**config.mk**
```make
export PLATFORM = ihp-sg13g2
export DESIGN_NAME = spi_rom_reader_flat
export DESIGN_NICKNAME = d
export VERILOG_FILES = /design/src/rtl/spi_rom_reader_if.sv /design/src/rtl/spi_rom_reader.sv /design/src/flat_wrapper.sv
export SDC_FILE = /design/constraint.sdc
export NUM_CORES = 1
export LEC_CHECK = 0
export BUFFER_PORTS_ARGS = -buffer_cell sg13g2_buf_2
export CORE_MARGIN = 25
export CORE_UTILIZATION = 45
export DETAILED_ROUTE_END_ITERATION = 10
export PLACE_DENSITY_LB_ADDON = 0.1
export SYNTH_ARGS = -nofsm -noshare
export SYNTH_HDL_FRONTEND = slang
export SYNTH_SLANG_ARGS = --single-unit
```
**constraint.sdc**
```tcl
create_clock -name clk -period 2.3 [get_ports clk]
set_input_delay 0.575 -clock clk [delete_from_list [all_inputs] [get_ports clk]]
set_output_delay 0.575 -clock clk [all_outputs]
set_load 0.1 [all_outputs]
```
**src/rtl/spi_rom_reader_if.sv**
```systemverilog
`default_nettype none
// +----------------------------------------------------------------------------+
// | Module   : spi_rom_reader_if                                               |
// | Purpose  : Bundles the host read port and the SPI master byte port of      |
// |            spi_rom_reader.                                                 |
// | Ports    : host side  - req, addr, len, busy, done, rd_data, rd_valid,     |
// |                         rd_ready                                           |
// |            SPI side   - spi_din, spi_tx_empty, spi_tx_rd, spi_dout,        |
// |                         spi_rx_wr, spi_rx_full                             |
// |            slave modport is the reader's view, master the environment's.   |
// | Revision : 1.0 - initial release                                           |
// +----------------------------------------------------------------------------+
interface spi_rom_reader_if;
   logic        req;
   logic [23:0] addr;
   logic [7:0]  len;
   logic        busy;
   logic        done;
   logic [7:0]  rd_data;
   logic        rd_valid;
   logic        rd_ready;
   logic [8:0]  spi_din;
   logic        spi_tx_empty;
   logic        spi_tx_rd;
   logic [7:0]  spi_dout;
   logic        spi_rx_wr;
   logic        spi_rx_full;

   modport slave (
      input  req, addr, len, rd_ready, spi_tx_rd, spi_dout, spi_rx_wr,
      output busy, done, rd_data, rd_valid, spi_din, spi_tx_empty, spi_rx_full
   );

   modport master (
      output req, addr, len, rd_ready, spi_tx_rd, spi_dout, spi_rx_wr,
      input  busy, done, rd_data, rd_valid, spi_din, spi_tx_empty, spi_rx_full
   );
endinterface
`default_nettype wire

```
**src/rtl/spi_rom_reader.sv**
```systemverilog
`default_nettype none
// +----------------------------------------------------------------------------+
// | Module   : spi_rom_reader                                                  |
// | Purpose  : Reads a block of bytes from a SPI flash. Emits the read opcode, |
// |            3 address bytes and N dummy bytes to a byte-oriented SPI master,|
// |            drops the 4 header bytes it receives back and hands the N data  |
// |            bytes to the host through a valid/ready port.                   |
// | Ports    : clk, rst - clock (rising edge), synchronous active-high reset   |
// |            bus      - spi_rom_reader_if.slave (host + SPI master ports)    |
// | Revision : 1.0 - initial release                                           |
// +----------------------------------------------------------------------------+
module spi_rom_reader #(
   parameter logic [7:0] CMD_READ = 8'h03,
   parameter int         HDR_LEN  = 4
) (
   input  wire logic            clk,
   input  wire logic            rst,
   spi_rom_reader_if.slave      bus
);

   typedef enum logic [2:0] {
      IDLE  = 3'd0,
      CMD   = 3'd1,
      A2    = 3'd2,
      A1    = 3'd3,
      A0    = 3'd4,
      DUMMY = 3'd5,
      WAIT  = 3'd6
   } state_t;

   localparam logic [8:0] c_hdr_len = 9'(HDR_LEN);

   state_t      r_state;
   state_t      w_state_nxt;
   logic [23:0] r_addr;
   logic [8:0]  r_nbytes;     // data byte count, 1..256
   logic [8:0]  r_tx_cnt;     // dummies already consumed
   logic [8:0]  r_rx_cnt;     // bytes received in this frame, header included
   logic [7:0]  r_rd_data;
   logic        r_rd_valid;
   logic        r_done;

   logic        w_tx_empty;
   logic        w_tx_fire;
   logic        w_last_dummy;
   logic        w_rx_take;
   logic        w_last_accept;
   logic        w_start;
   logic [8:0]  w_spi_din;

   // Nothing is offered before the opcode or once every dummy has gone out.
   assign w_tx_empty    = (r_state == IDLE) || (r_state == WAIT);
   assign w_tx_fire     = bus.spi_tx_rd & ~w_tx_empty;
   assign w_last_dummy  = (r_tx_cnt == (r_nbytes - 9'd1));
   // One-deep receive buffer: a byte is only taken while rd_data is free, and
   // nothing beyond the expected frame length is ever taken.
   assign w_rx_take     = (r_state != IDLE) & bus.spi_rx_wr & ~r_rd_valid
                          & (r_rx_cnt != (r_nbytes + c_hdr_len));
   assign w_last_accept = r_rd_valid & bus.rd_ready
                          & (r_rx_cnt == (r_nbytes + c_hdr_len));
   // r_done marks the cycle right after the frame ends; a req there is dropped.
   assign w_start       = (r_state == IDLE) & bus.req & ~r_done;

   always_ff @(posedge clk) begin
      if (rst) begin
         r_state <= IDLE;
      end else begin
         r_state <= w_state_nxt;
      end
   end

   always_comb begin
      w_state_nxt = r_state;
      case (r_state)
         IDLE:    if (w_start)   w_state_nxt = CMD;
         CMD:     if (w_tx_fire) w_state_nxt = A2;
         A2:      if (w_tx_fire) w_state_nxt = A1;
         A1:      if (w_tx_fire) w_state_nxt = A0;
         A0:      if (w_tx_fire) w_state_nxt = DUMMY;
         DUMMY:   if (w_tx_fire && w_last_dummy) w_state_nxt = WAIT;
         WAIT:    w_state_nxt = WAIT;
         default: w_state_nxt = IDLE;
      endcase
      // Host taking the final byte ends the frame from wherever we are.
      if (w_last_accept) begin
         w_state_nxt = IDLE;
      end
   end

   // Byte offered to the master; bit 8 flags the end of the frame.
   always_comb begin
      w_spi_din = 9'd0;
      case (r_state)
         CMD:     w_spi_din = {1'b0, CMD_READ};
         A2:      w_spi_din = {1'b0, r_addr[23:16]};
         A1:      w_spi_din = {1'b0, r_addr[15:8]};
         A0:      w_spi_din = {1'b0, r_addr[7:0]};
         DUMMY:   w_spi_din = {w_last_dummy, 8'h00};
         default: w_spi_din = 9'd0;
      endcase
   end

   always_ff @(posedge clk) begin
      if (rst) begin
         r_addr     <= 24'd0;
         r_nbytes   <= 9'd0;
         r_tx_cnt   <= 9'd0;
         r_rx_cnt   <= 9'd0;
         r_rd_data  <= 8'd0;
         r_rd_valid <= 1'b0;
         r_done     <= 1'b0;
      end else begin
         r_done <= w_last_accept;

         if (w_start) begin
            r_addr   <= bus.addr;
            r_nbytes <= (bus.len == 8'd0) ? 9'd256 : {1'b0, bus.len};
            r_tx_cnt <= 9'd0;
            r_rx_cnt <= 9'd0;
         end

         if ((r_state == DUMMY) && w_tx_fire && !w_last_dummy) begin
            r_tx_cnt <= r_tx_cnt + 9'd1;
         end

         // Header echoes are counted but never shown to the host.
         if (w_rx_take) begin
            r_rx_cnt <= r_rx_cnt + 9'd1;
            if (r_rx_cnt >= c_hdr_len) begin
               r_rd_data  <= bus.spi_dout;
               r_rd_valid <= 1'b1;
            end
         end

         if (r_rd_valid && bus.rd_ready) begin
            r_rd_valid <= 1'b0;
         end

         if (w_last_accept) begin
            r_tx_cnt <= 9'd0;
            r_rx_cnt <= 9'd0;
         end
      end
   end

   assign bus.busy         = (r_state != IDLE);
   assign bus.done         = r_done;
   assign bus.rd_data      = r_rd_data;
   assign bus.rd_valid     = r_rd_valid;
   assign bus.spi_din      = w_spi_din;
   assign bus.spi_tx_empty = w_tx_empty;
   assign bus.spi_rx_full  = r_rd_valid;

endmodule
`default_nettype wire
```
**src/flat_wrapper.sv**
```systemverilog
// flat-port wrapper written by rule: the top's interface ports become plain ports
module spi_rom_reader_flat 
#(
   parameter logic [7:0] CMD_READ = 8'h03,
   parameter int         HDR_LEN  = 4
)
  (clk, rst, bus_req, bus_addr, bus_len, bus_rd_ready, bus_spi_tx_rd, bus_spi_dout, bus_spi_rx_wr, bus_busy, bus_done, bus_rd_data, bus_rd_valid, bus_spi_din, bus_spi_tx_empty, bus_spi_rx_full);
  spi_rom_reader_if bus_i ();
  input  wire logic clk;
  input  wire logic rst;
  input wire logic [$bits(bus_i.req)-1:0] bus_req;
  input wire logic [$bits(bus_i.addr)-1:0] bus_addr;
  input wire logic [$bits(bus_i.len)-1:0] bus_len;
  input wire logic [$bits(bus_i.rd_ready)-1:0] bus_rd_ready;
  input wire logic [$bits(bus_i.spi_tx_rd)-1:0] bus_spi_tx_rd;
  input wire logic [$bits(bus_i.spi_dout)-1:0] bus_spi_dout;
  input wire logic [$bits(bus_i.spi_rx_wr)-1:0] bus_spi_rx_wr;
  output wire logic [$bits(bus_i.busy)-1:0] bus_busy;
  output wire logic [$bits(bus_i.done)-1:0] bus_done;
  output wire logic [$bits(bus_i.rd_data)-1:0] bus_rd_data;
  output wire logic [$bits(bus_i.rd_valid)-1:0] bus_rd_valid;
  output wire logic [$bits(bus_i.spi_din)-1:0] bus_spi_din;
  output wire logic [$bits(bus_i.spi_tx_empty)-1:0] bus_spi_tx_empty;
  output wire logic [$bits(bus_i.spi_rx_full)-1:0] bus_spi_rx_full;
  assign bus_i.req = bus_req;
  assign bus_i.addr = bus_addr;
  assign bus_i.len = bus_len;
  assign bus_i.rd_ready = bus_rd_ready;
  assign bus_i.spi_tx_rd = bus_spi_tx_rd;
  assign bus_i.spi_dout = bus_spi_dout;
  assign bus_i.spi_rx_wr = bus_spi_rx_wr;
  assign bus_busy = bus_i.busy;
  assign bus_done = bus_i.done;
  assign bus_rd_data = bus_i.rd_data;
  assign bus_rd_valid = bus_i.rd_valid;
  assign bus_spi_din = bus_i.spi_din;
  assign bus_spi_tx_empty = bus_i.spi_tx_empty;
  assign bus_spi_rx_full = bus_i.spi_rx_full;
  spi_rom_reader #(.CMD_READ(CMD_READ), .HDR_LEN(HDR_LEN)) u_core (.clk(clk), .rst(rst), .bus(bus_i));
endmodule
```
After elaboration in Yosys (flattened, before gate mapping)
Cells that the tools add are included.
- bits in registers: 64
- bits in latches: 0
- memory bits (writable): 0
- ROM bits: 0
- input bits: 46
- word-level logic and storage cells: 66
- memories: 0
- add/sub/neg operators: 4
- $mul: 0
- div/mod/pow operators: 0
- $lt $le $gt $ge: 1
- eq/ne operators: 15
- shifts and indexed selects: 0
- muxes and demuxes: 12
- bitwise logic cells: 11
- reductions and logical operators: 15
- operators with widths (operator ; number):
    one-hot mux 9 bit (5 select lines) ; 1
    two-way mux 9 bit ; 4
    one-hot mux 3 bit (7 select lines) ; 1
    adder 9 x 1 -> 9 bit, second input constant ; 2
    == test 9 bit ; 2
    two-way mux 3 bit ; 6
    inequality test 2 x 1 -> 1 bit, second input constant ; 6
    adder 9 x 3 -> 9 bit, second input constant ; 1
    == test 3 bit, second input constant ; 3
    >= comparator 9 x 3 -> 1 bit, second input constant ; 1
    inequality test 9 bit ; 1
    subtractor 9 x 1 -> 9 bit, second input constant ; 1
    AND 1 bit ; 8
    logical NOT 8 bit ; 1
    == test 3 x 2 -> 1 bit, second input constant ; 2
    AND reduction 6 bit ; 1
    logical AND 1 bit ; 4
    nonzero test 2 bit ; 2
    OR reduction 2 bit ; 2
    == test 3 x 1 -> 1 bit, second input constant ; 1
    logical NOT 3 bit ; 1
    inverter 1 bit ; 3
    nonzero test 3 bit ; 1
    AND reduction 2 bit ; 1
    other kinds (2) ; 2

Longest topological paths before layout
Gate-level depths: netlist of the first run.
- word-level depth: 7
- mapped depth: 11

Least setup slack after synthesis of the first run
Ideal clock, no wire load.
- path type: reg2out
- from: register u_core.r_nbytes[2]
- to: output port bus_spi_din[8]
- data arrival time: 1637 ps
- path slack: 88 ps
- cell stages (with the launch flop): 9
- buffers on the path: 2
- cell sequence: dfrbpq_1 buf_4 or4_1 nor3_1 xnor2_1 a22oi_1 or2_1 buf_1 nor2_1
- cells in the longest elaborated chain, start to end: 3
- ends and longest elaborated chain (item ; RTL line ; RTL):
    from (decl) ; spi_rom_reader.sv:36 ; logic [8:0] r_nbytes;
    from (signal assigned) ; spi_rom_reader.sv:117 ; r_nbytes <= (bus.len == 8'd0) ? 9'd256 : {1'b0, bus.len};
    subtractor 9 x 1 -> 9 bit ; spi_rom_reader.sv:54 ; assign w_last_dummy = (r_tx_cnt == (r_nbytes - 9'd1));
    == test 9 bit ; spi_rom_reader.sv:54 ;
    one-hot mux 9 bit (5 select lines) ; spi_rom_reader.sv:93 ; case (r_state)
    to (decl) ; flat_wrapper.sv:22 ; output wire logic [$bits(bus_i.spi_din)-1:0] bus_spi_din;
No other way between the ends.

Worst setup path after layout of the first run
- from: register u_core.r_nbytes[0]
- to: output port bus_spi_din[8]
Same word-level chain as after synthesis.

==> results of run 1 <==
==> placed cells by master (no fill, tap or decap), types with 2 or more instances in the layout <==
cell type	n
nand2_1	91
buf_2	67
tiehi	64
dfrbpq_1	62
a21oi_1	55
buf_1	42
o21ai_1	26
nand2b_1	22
nor2_1	21
buf_8	17
nand3_1	16
inv_1	15
xnor2_1	15
nor3_1	12
and2_1	12
nand3b_1	12
a22oi_1	10
nor2b_1	9
a21oi_2	9
nand4_1	8
nand2_2	8
a21o_1	7
nor4_1	5
a221oi_1	5
and4_1	4
mux2_1	3
or2_1	3
xor2_1	2
nor4_2	2
and3_1	2
buf_4	2
dfrbpq_2	2
==> logic make-up (layout without fill, tap and decap cells) <==
group	after synthesis	in the layout	share of synthesized area [%]
AOI/OAI and AO/OA	112	112	15.7
xor gates and xnor gates	17	17	3.41
buffers and inverters	63	143	8.74
DFF	64	64	43.3
muxes	3	3	0.751
other	1	64	0.100
and+or+nand+nor	233	233	28.1
==> flip-flops by register name (all words and copies together) (netlist names) <==
signal / flops
u_core.r_tx_cnt: 9
u_core.r_nbytes: 9
u_core.r_rx_cnt: 9
u_core.r_state: 3
u_core.bus.rd_valid: 1
u_core.bus.rd_data: 8
u_core.bus.done: 1
u_core.r_addr: 24
==> area by class of cell <==
class,count,area (um2)
Tie cell,64,464
Sequential cell,64,3140
Multi-Input combinational cell,365,3510
Timing Repair Buffer,111,951
Inverter,15,81.6
Fill cell,926,7210
Clock buffer,17,392
==> timing repair <==
| item | 4_1_cts | 5_1_grt |
|---|---|---|
| resized for setup | 1 | 11 |
| hold endpoints to repair | 0 | 0 |
| setup buffers | 0 | 3 |
| setup endpoints to repair | 1 | 4 |
| pin swaps | 0 | 1 |
==> through the flow <==
| step | worst slack, ns | instance area [um2] | hold WS (ns) | utilization, % |
|---|---|---|---|---|
| after floorplan | 0.0883 | 7700 | 0.275 | - |
| after global routing | 0.00711 | 8540 | 0.316 | 54.2 |
| final | 0.153 | 8540 | 0.298 | 54.2 |
| after CTS | 0.0246 | 8460 | 0.300 | 53.7 |
| after detailed placement | 0.190 | 8060 | 0.290 | 51.2 |
| after global placement | 0.310 | 8060 | 0.288 | 51.2 |
==> worst register-to-register path: stages, from the launching register on <==
cell and delay (ns):
dfrbpq_1 0.24, buf_1 0.14, and3_1 0.19, a221oi_1 0.11, o21ai_1 0.15, nand4_1 0.27
a221oi_1 0.23, buf_1 0.19, buf_1 0.23, nand2b_1 0.14, a21oi_2 0.06
==> worst min-delay path by stage <==
stage	startpoint	endpoint	slack, ns	cells past startpoint
2_1_floorplan	u_core.r_addr[8]$_SDFFE_PP0P_	u_core.r_addr[8]$_SDFFE_PP0P_	0.28	2
3_3_place_gp	u_core.r_addr[3]$_SDFFE_PP0P_	u_core.r_addr[3]$_SDFFE_PP0P_	0.29	2
3_5_place_dp	u_core.r_addr[10]$_SDFFE_PP0P_	u_core.r_addr[10]$_SDFFE_PP0P_	0.29	2
4_1_cts	u_core.r_addr[10]$_SDFFE_PP0P_	u_core.r_addr[10]$_SDFFE_PP0P_	0.30	2
5_1_grt	u_core.r_addr[8]$_SDFFE_PP0P_	u_core.r_addr[8]$_SDFFE_PP0P_	0.32	2
6_report	u_core.r_addr[10]$_SDFFE_PP0P_	u_core.r_addr[10]$_SDFFE_PP0P_	0.30	2
==> metal layers <==
layer   vias up  track usage [%]
Metal5        -                0
Metal4        3                0
Metal3       70             10.9
Metal2     1617             15.1
Metal1     1931                -
==> power by group through the flow <==
stage / Combinational [mW] / Sequential, mW / Clock (mW)
2_1_floorplan: 0.236 / 1.59 / 0
3_3_place_gp: 0.294 / 1.60 / 0
3_5_place_dp: 0.296 / 1.60 / 0
4_1_cts: 0.297 / 1.59 / 0.870
5_1_grt: 0.335 / 1.59 / 0.917
6_report: 0.302 / 1.59 / 0.849
==> flow_metrics.tcl, run 1 <==
set metrics [dict create \
    num_rows 33 \
    switchingPower_mw 0.545 \
    cts_hold_buf 0 \
    skew_ns 0.00397 \
    io_buffers 67 \
    synthTopCellsByCount "91 x nand2_1, 64 x dfrbpq_1, 55 x a21oi_1" \
    clk_pin_slew_worst_paths_ns 0.03 \
    start_kind "flop" \
    htreeDepth 4 \
    min_period_over_period_pct 93.3 \
    ant_nets 0 \
    cts_buffers 17 \
    synth_seq_area_share_pct 43.3 \
    cap_viol_max_count 0 \
    crit_buf_inv 1 \
    metal2_length_um 7480 \
    worstPathMaxFanout 8 \
    drive_gt1_share_pct 17.5 \
    antenna_found_initial 0 \
    metal3WireLength_um 6710 \
    synth_top_cell_by_area "dfrbpq_1" \
    cp.arrival_ns 1.57 \
    finalPower_mw 2.74 \
    clock_latency_ns 0.33 \
    cts_buffer_depth 2 \
    grt_overflow 0 \
    grt_pass1_vias 3612 \
    relSlewSlack_pct 82.4 \
    tns_ns 0 \
    gp_congestion 0.532 \
    dp_hpwl_um 11500 \
    worstMarginPinSlew_ns 0.441 \
    powerDensity_nw_per_um2 321 \
    boundaryPins 68 \
    via_count 3621 \
    syn-instance-count 493 \
    drt_iter0_drc 160 \
    leakage_nw 482 \
    grt_max_degree 17 \
    p_int_mw 2.20 \
    endpoint_kind "output port" \
    diodes 0 \
    dieArea_um2 31300 \
    avgRoutedWirePerCell_um 22.9 \
    r2r_cells 10 \
    yosysWarningCount 1 \
    die_h_um 177 \
    fmax_mhz 466 \
    regToRegSetupSlack_ns 0.22 \
    min_path_type "reg2reg" \
    synth_top_area_share_pct 43.3 \
    rsz0062_at_grt "no" \
    fin_cells 636 \
    synth_flop_cell "dfrbpq_1" \
    sw_frac_of_total_pct 19.9 \
    tapCellCount 0 \
    layout_min_cycle_time_ns 2.15 \
    power_frac_clock_pct 31.0 \
    die_x_um 177 \
    crit_path_cell_trace "or4_1 -> nor3_2 -> xnor2_1 -> a22oi_1 -> or2_2 -> nor2_2 -> buf_8" \
    hold_viol 0 \
    synth-seq-cells 64 \
    cts_tree "built" \
    grt_use_total_pct 6.39 \
    numClockSinks 64 \
    worstSetupStartpoint "u_core.r_nbytes[0]$_SDFFE_PP0P_" \
    yosys-top-cells-area "dfrbpq_1 43%, nand2_1 9.1%, a21oi_1 6.9%, o21ai_1 3.3%, xnor2_1 3.0%" \
    synth_cell_type_count 33 \
    status "complete, but fails checks" \
    crit_end "bus_spi_din[8]" \
    crit_family "simple AND/OR/NAND/NOR gates" \
    wirelength_um 14500 \
    core-area_um2 15700 \
    route.detailed.drc 0 \
    rr_endpoint "u_core.bus.rd_data[2]$_SDFFE_PP0P_" \
    cp_slowest_cell "or4_1" \
    critical_path.max_stage_delay_ns 0.24 \
    place_inst 616 \
    failed_checks "fanout limit" \
    worstReg2RegStart "u_core.r_nbytes[3]$_SDFFE_PP0P_" \
    top_layer "Metal5" \
    p_seq_share_pct 58.0 \
    yosysMostFrequentCell "nand2_1" \
    worstPathRequired_ns 1.73 \
    crit_cells 7 \
    dr_wl_metal4_um 334 \
    irDropWorstVdd_uv 7800 \
    syn_to_final_growth_pct 17.8 \
    via_per_inst 5.69 \
    fin_nets 684 \
    avgSynthCellArea_um2 14.7 \
    grt_pass1_wl_um 22900 \
    setup_viol 0 \
    drv_fanout 1 \
    initial_utilization_pct 46.0 \
    synth_area_um2 7240 \
    path_class "reg2out" \
    power_frac_comb_pct 11.0 \
    root_buffer "buf_4" \
    drv_slew 0 \
    drt_first_pass_iters 4 \
]
Power figures use the tool's default switching activity.
==> inputs of run 2 (changes only) <==
- CORE_UTILIZATION: 45 -> 24
==> run 2 against run 1 <==
Against the previous run: the flow still finishes with violations (fanout limit); clock power rose by 71%; largest power group unchanged; final area rose by 3.8%; highest routed layer is now Metal4; critical path depth rose by 1; worst hold slack got worse by 0.0041 ns.
==> flow_metrics.tcl, run 2 (synthesized netlist as in run 1, its figures left out) <==
set metrics [dict create \
    status "complete, but fails checks" \
    failed_checks "fanout limit" \
    tns_ns 0 \
    setup_viol 0 \
    leakage_nw 1320 \
    dieArea_um2 50100 \
    post-cts-setup-buffers 0 \
    crit_family "simple AND/OR/NAND/NOR gates" \
    gp_congestion 0.488 \
    place_inst 616 \
    skew_ns 0.00358 \
    endpoint_kind "output port" \
    grt_max_degree 17 \
    fin_nets 681 \
    worstHoldPathCells 2 \
    multi_input_area_um2 3490 \
    powerDensity_nw_per_um2 378 \
    drt_iter0_drc 141 \
    antenna_found_initial 0 \
    relSlewSlack_pct 80.0 \
    seqCellArea_um2 3140 \
    cts_tree "built" \
    tapCellCount 0 \
    mostFrequentLayoutCells "91 x nand2_1, 71 x buf_2, 64 x tiehi, 62 x dfrbpq_1, 55 x a21oi_1" \
    crit_buf_inv 2 \
    clock_latency_ns 0.30 \
    start_kind "flop" \
    num_rows 45 \
    worstMarginPinSlew_ns 0.502 \
    grt_pass1_wl_um 25000 \
    finalPower_mw 3.35 \
    grt_overflow 0 \
    drive_gt1_share_pct 17.9 \
    via_count 3524 \
    cp.arrival_ns 1.58 \
    crit_path_cell_trace "buf_2 -> nand2b_1 -> nor4_1 -> a21o_1 -> nand3b_1 -> or2_2 -> nor2_1 -> buf_4" \
    worstPathRequired_ns 1.73 \
    io_buffers 67 \
    path_class "reg2out" \
    clk_pin_slew_worst_paths_ns 0.03 \
    wirelength_um 16000 \
    top_register "u_core.r_addr" \
    hold_slack_ns 0.293 \
    r2r_cells 10 \
    drt_first_pass_iters 4 \
    worstPathMaxFanout 8 \
    drv_fanout 1 \
    drv_slew 0 \
    via_per_inst 5.57 \
    cts_hold_buf 0 \
    grt_use_total_pct 4.40 \
    initial_utilization_pct 24.6 \
    crit_cells 8 \
    root_buffer "buf_8" \
    diodes 0 \
    syn_to_final_growth_pct 22.3 \
    htreeDepth 4 \
    mostFrequentLayoutCell "nand2_1" \
    core-area_um2 29500 \
    avgRoutedWirePerCell_um 25.3 \
    cts.repair.resized 0 \
    fin_cells 633 \
    cp_slowest_cell "dfrbpq_1" \
    min_period_over_period_pct 93.9 \
    route.detailed.drc 0 \
    die_h_um 224 \
    final_util_pct 30.1 \
    cap_viol_max_count 0 \
    largest_reg_flops 24 \
    rsz0062_at_grt "no" \
    ant_nets 0 \
    fill_cells 2021 \
    cts_buffer_depth 2 \
    boundaryPins 68 \
    cts_buffers 17 \
    irDropWorstVdd_uv 6900 \
    die_x_um 224 \
    dp_hpwl_um 12800 \
    critical_path.max_stage_delay_ns 0.23 \
    min_path_type "reg2reg" \
    hold_viol 0 \
    fmax_mhz 463 \
    grt_pass1_vias 3733 \
    layout_min_cycle_time_ns 2.16 \
    numClockSinks 64 \
]
## run 2: routing by layer
layer / vias up / GRT usage (%) / wire, um
Metal5: - / 0 / 0
Metal4: 0 / 0.0344 / 205
Metal3: 48 / 7.35 / 7210
Metal2: 1546 / 10.5 / 8570
Metal1: 1930 / - / -
## run 2: cell type report
cell class / count / share of cell area [%]
sequential: 64 / 35.4
timing repair buffer: 108 / 10.6
clock buffer: 17 / 8.45
inverter: 15 / 0.921
multi-input combinational: 365 / 39.4
tie: 64 / 5.24
## run 2: through the flow
stage,setup slack [ns],area (um2)
3_3_place_gp,0.357,8080
6_report,0.141,8860
3_5_place_dp,0.306,8080
5_1_grt,0.0162,8860
2_1_floorplan,0.0883,7700
4_1_cts,0.000415,8830
## run 2: worst paths after layout
kind,from,to,slack [ns]
setup / recovery,u_core.r_nbytes[2]$_SDFFE_PP0P_,bus_spi_din[8],0.14
hold / removal,u_core.r_addr[6]$_SDFFE_PP0P_,u_core.r_addr[6]$_SDFFE_PP0P_,0.29
setup reg to reg,u_core.r_nbytes[3]$_SDFFE_PP0P_,u_core.bus.rd_data[3]$_SDFFE_PP0P_,0.29
hold reg to reg,u_core.r_addr[6]$_SDFFE_PP0P_,u_core.r_addr[6]$_SDFFE_PP0P_,0.29
## run 2: power breakdown
part	switching (mW)	internal (mW)
combinational	0.197	0.112
clock	0.408	1.04
sequential	0.0265	1.57
total	0.631	2.72
## run 2: worst reg2reg max path: stages, from the launching register on
cell      delay [ns]
dfrbpq_1        0.21
buf_1           0.15
and3_1          0.21
a221oi_1        0.11
o21ai_1         0.14
nand4_1         0.26
a221oi_1        0.19
buf_1           0.22
buf_1           0.21
nand2b_1        0.12
a21oi_2         0.06
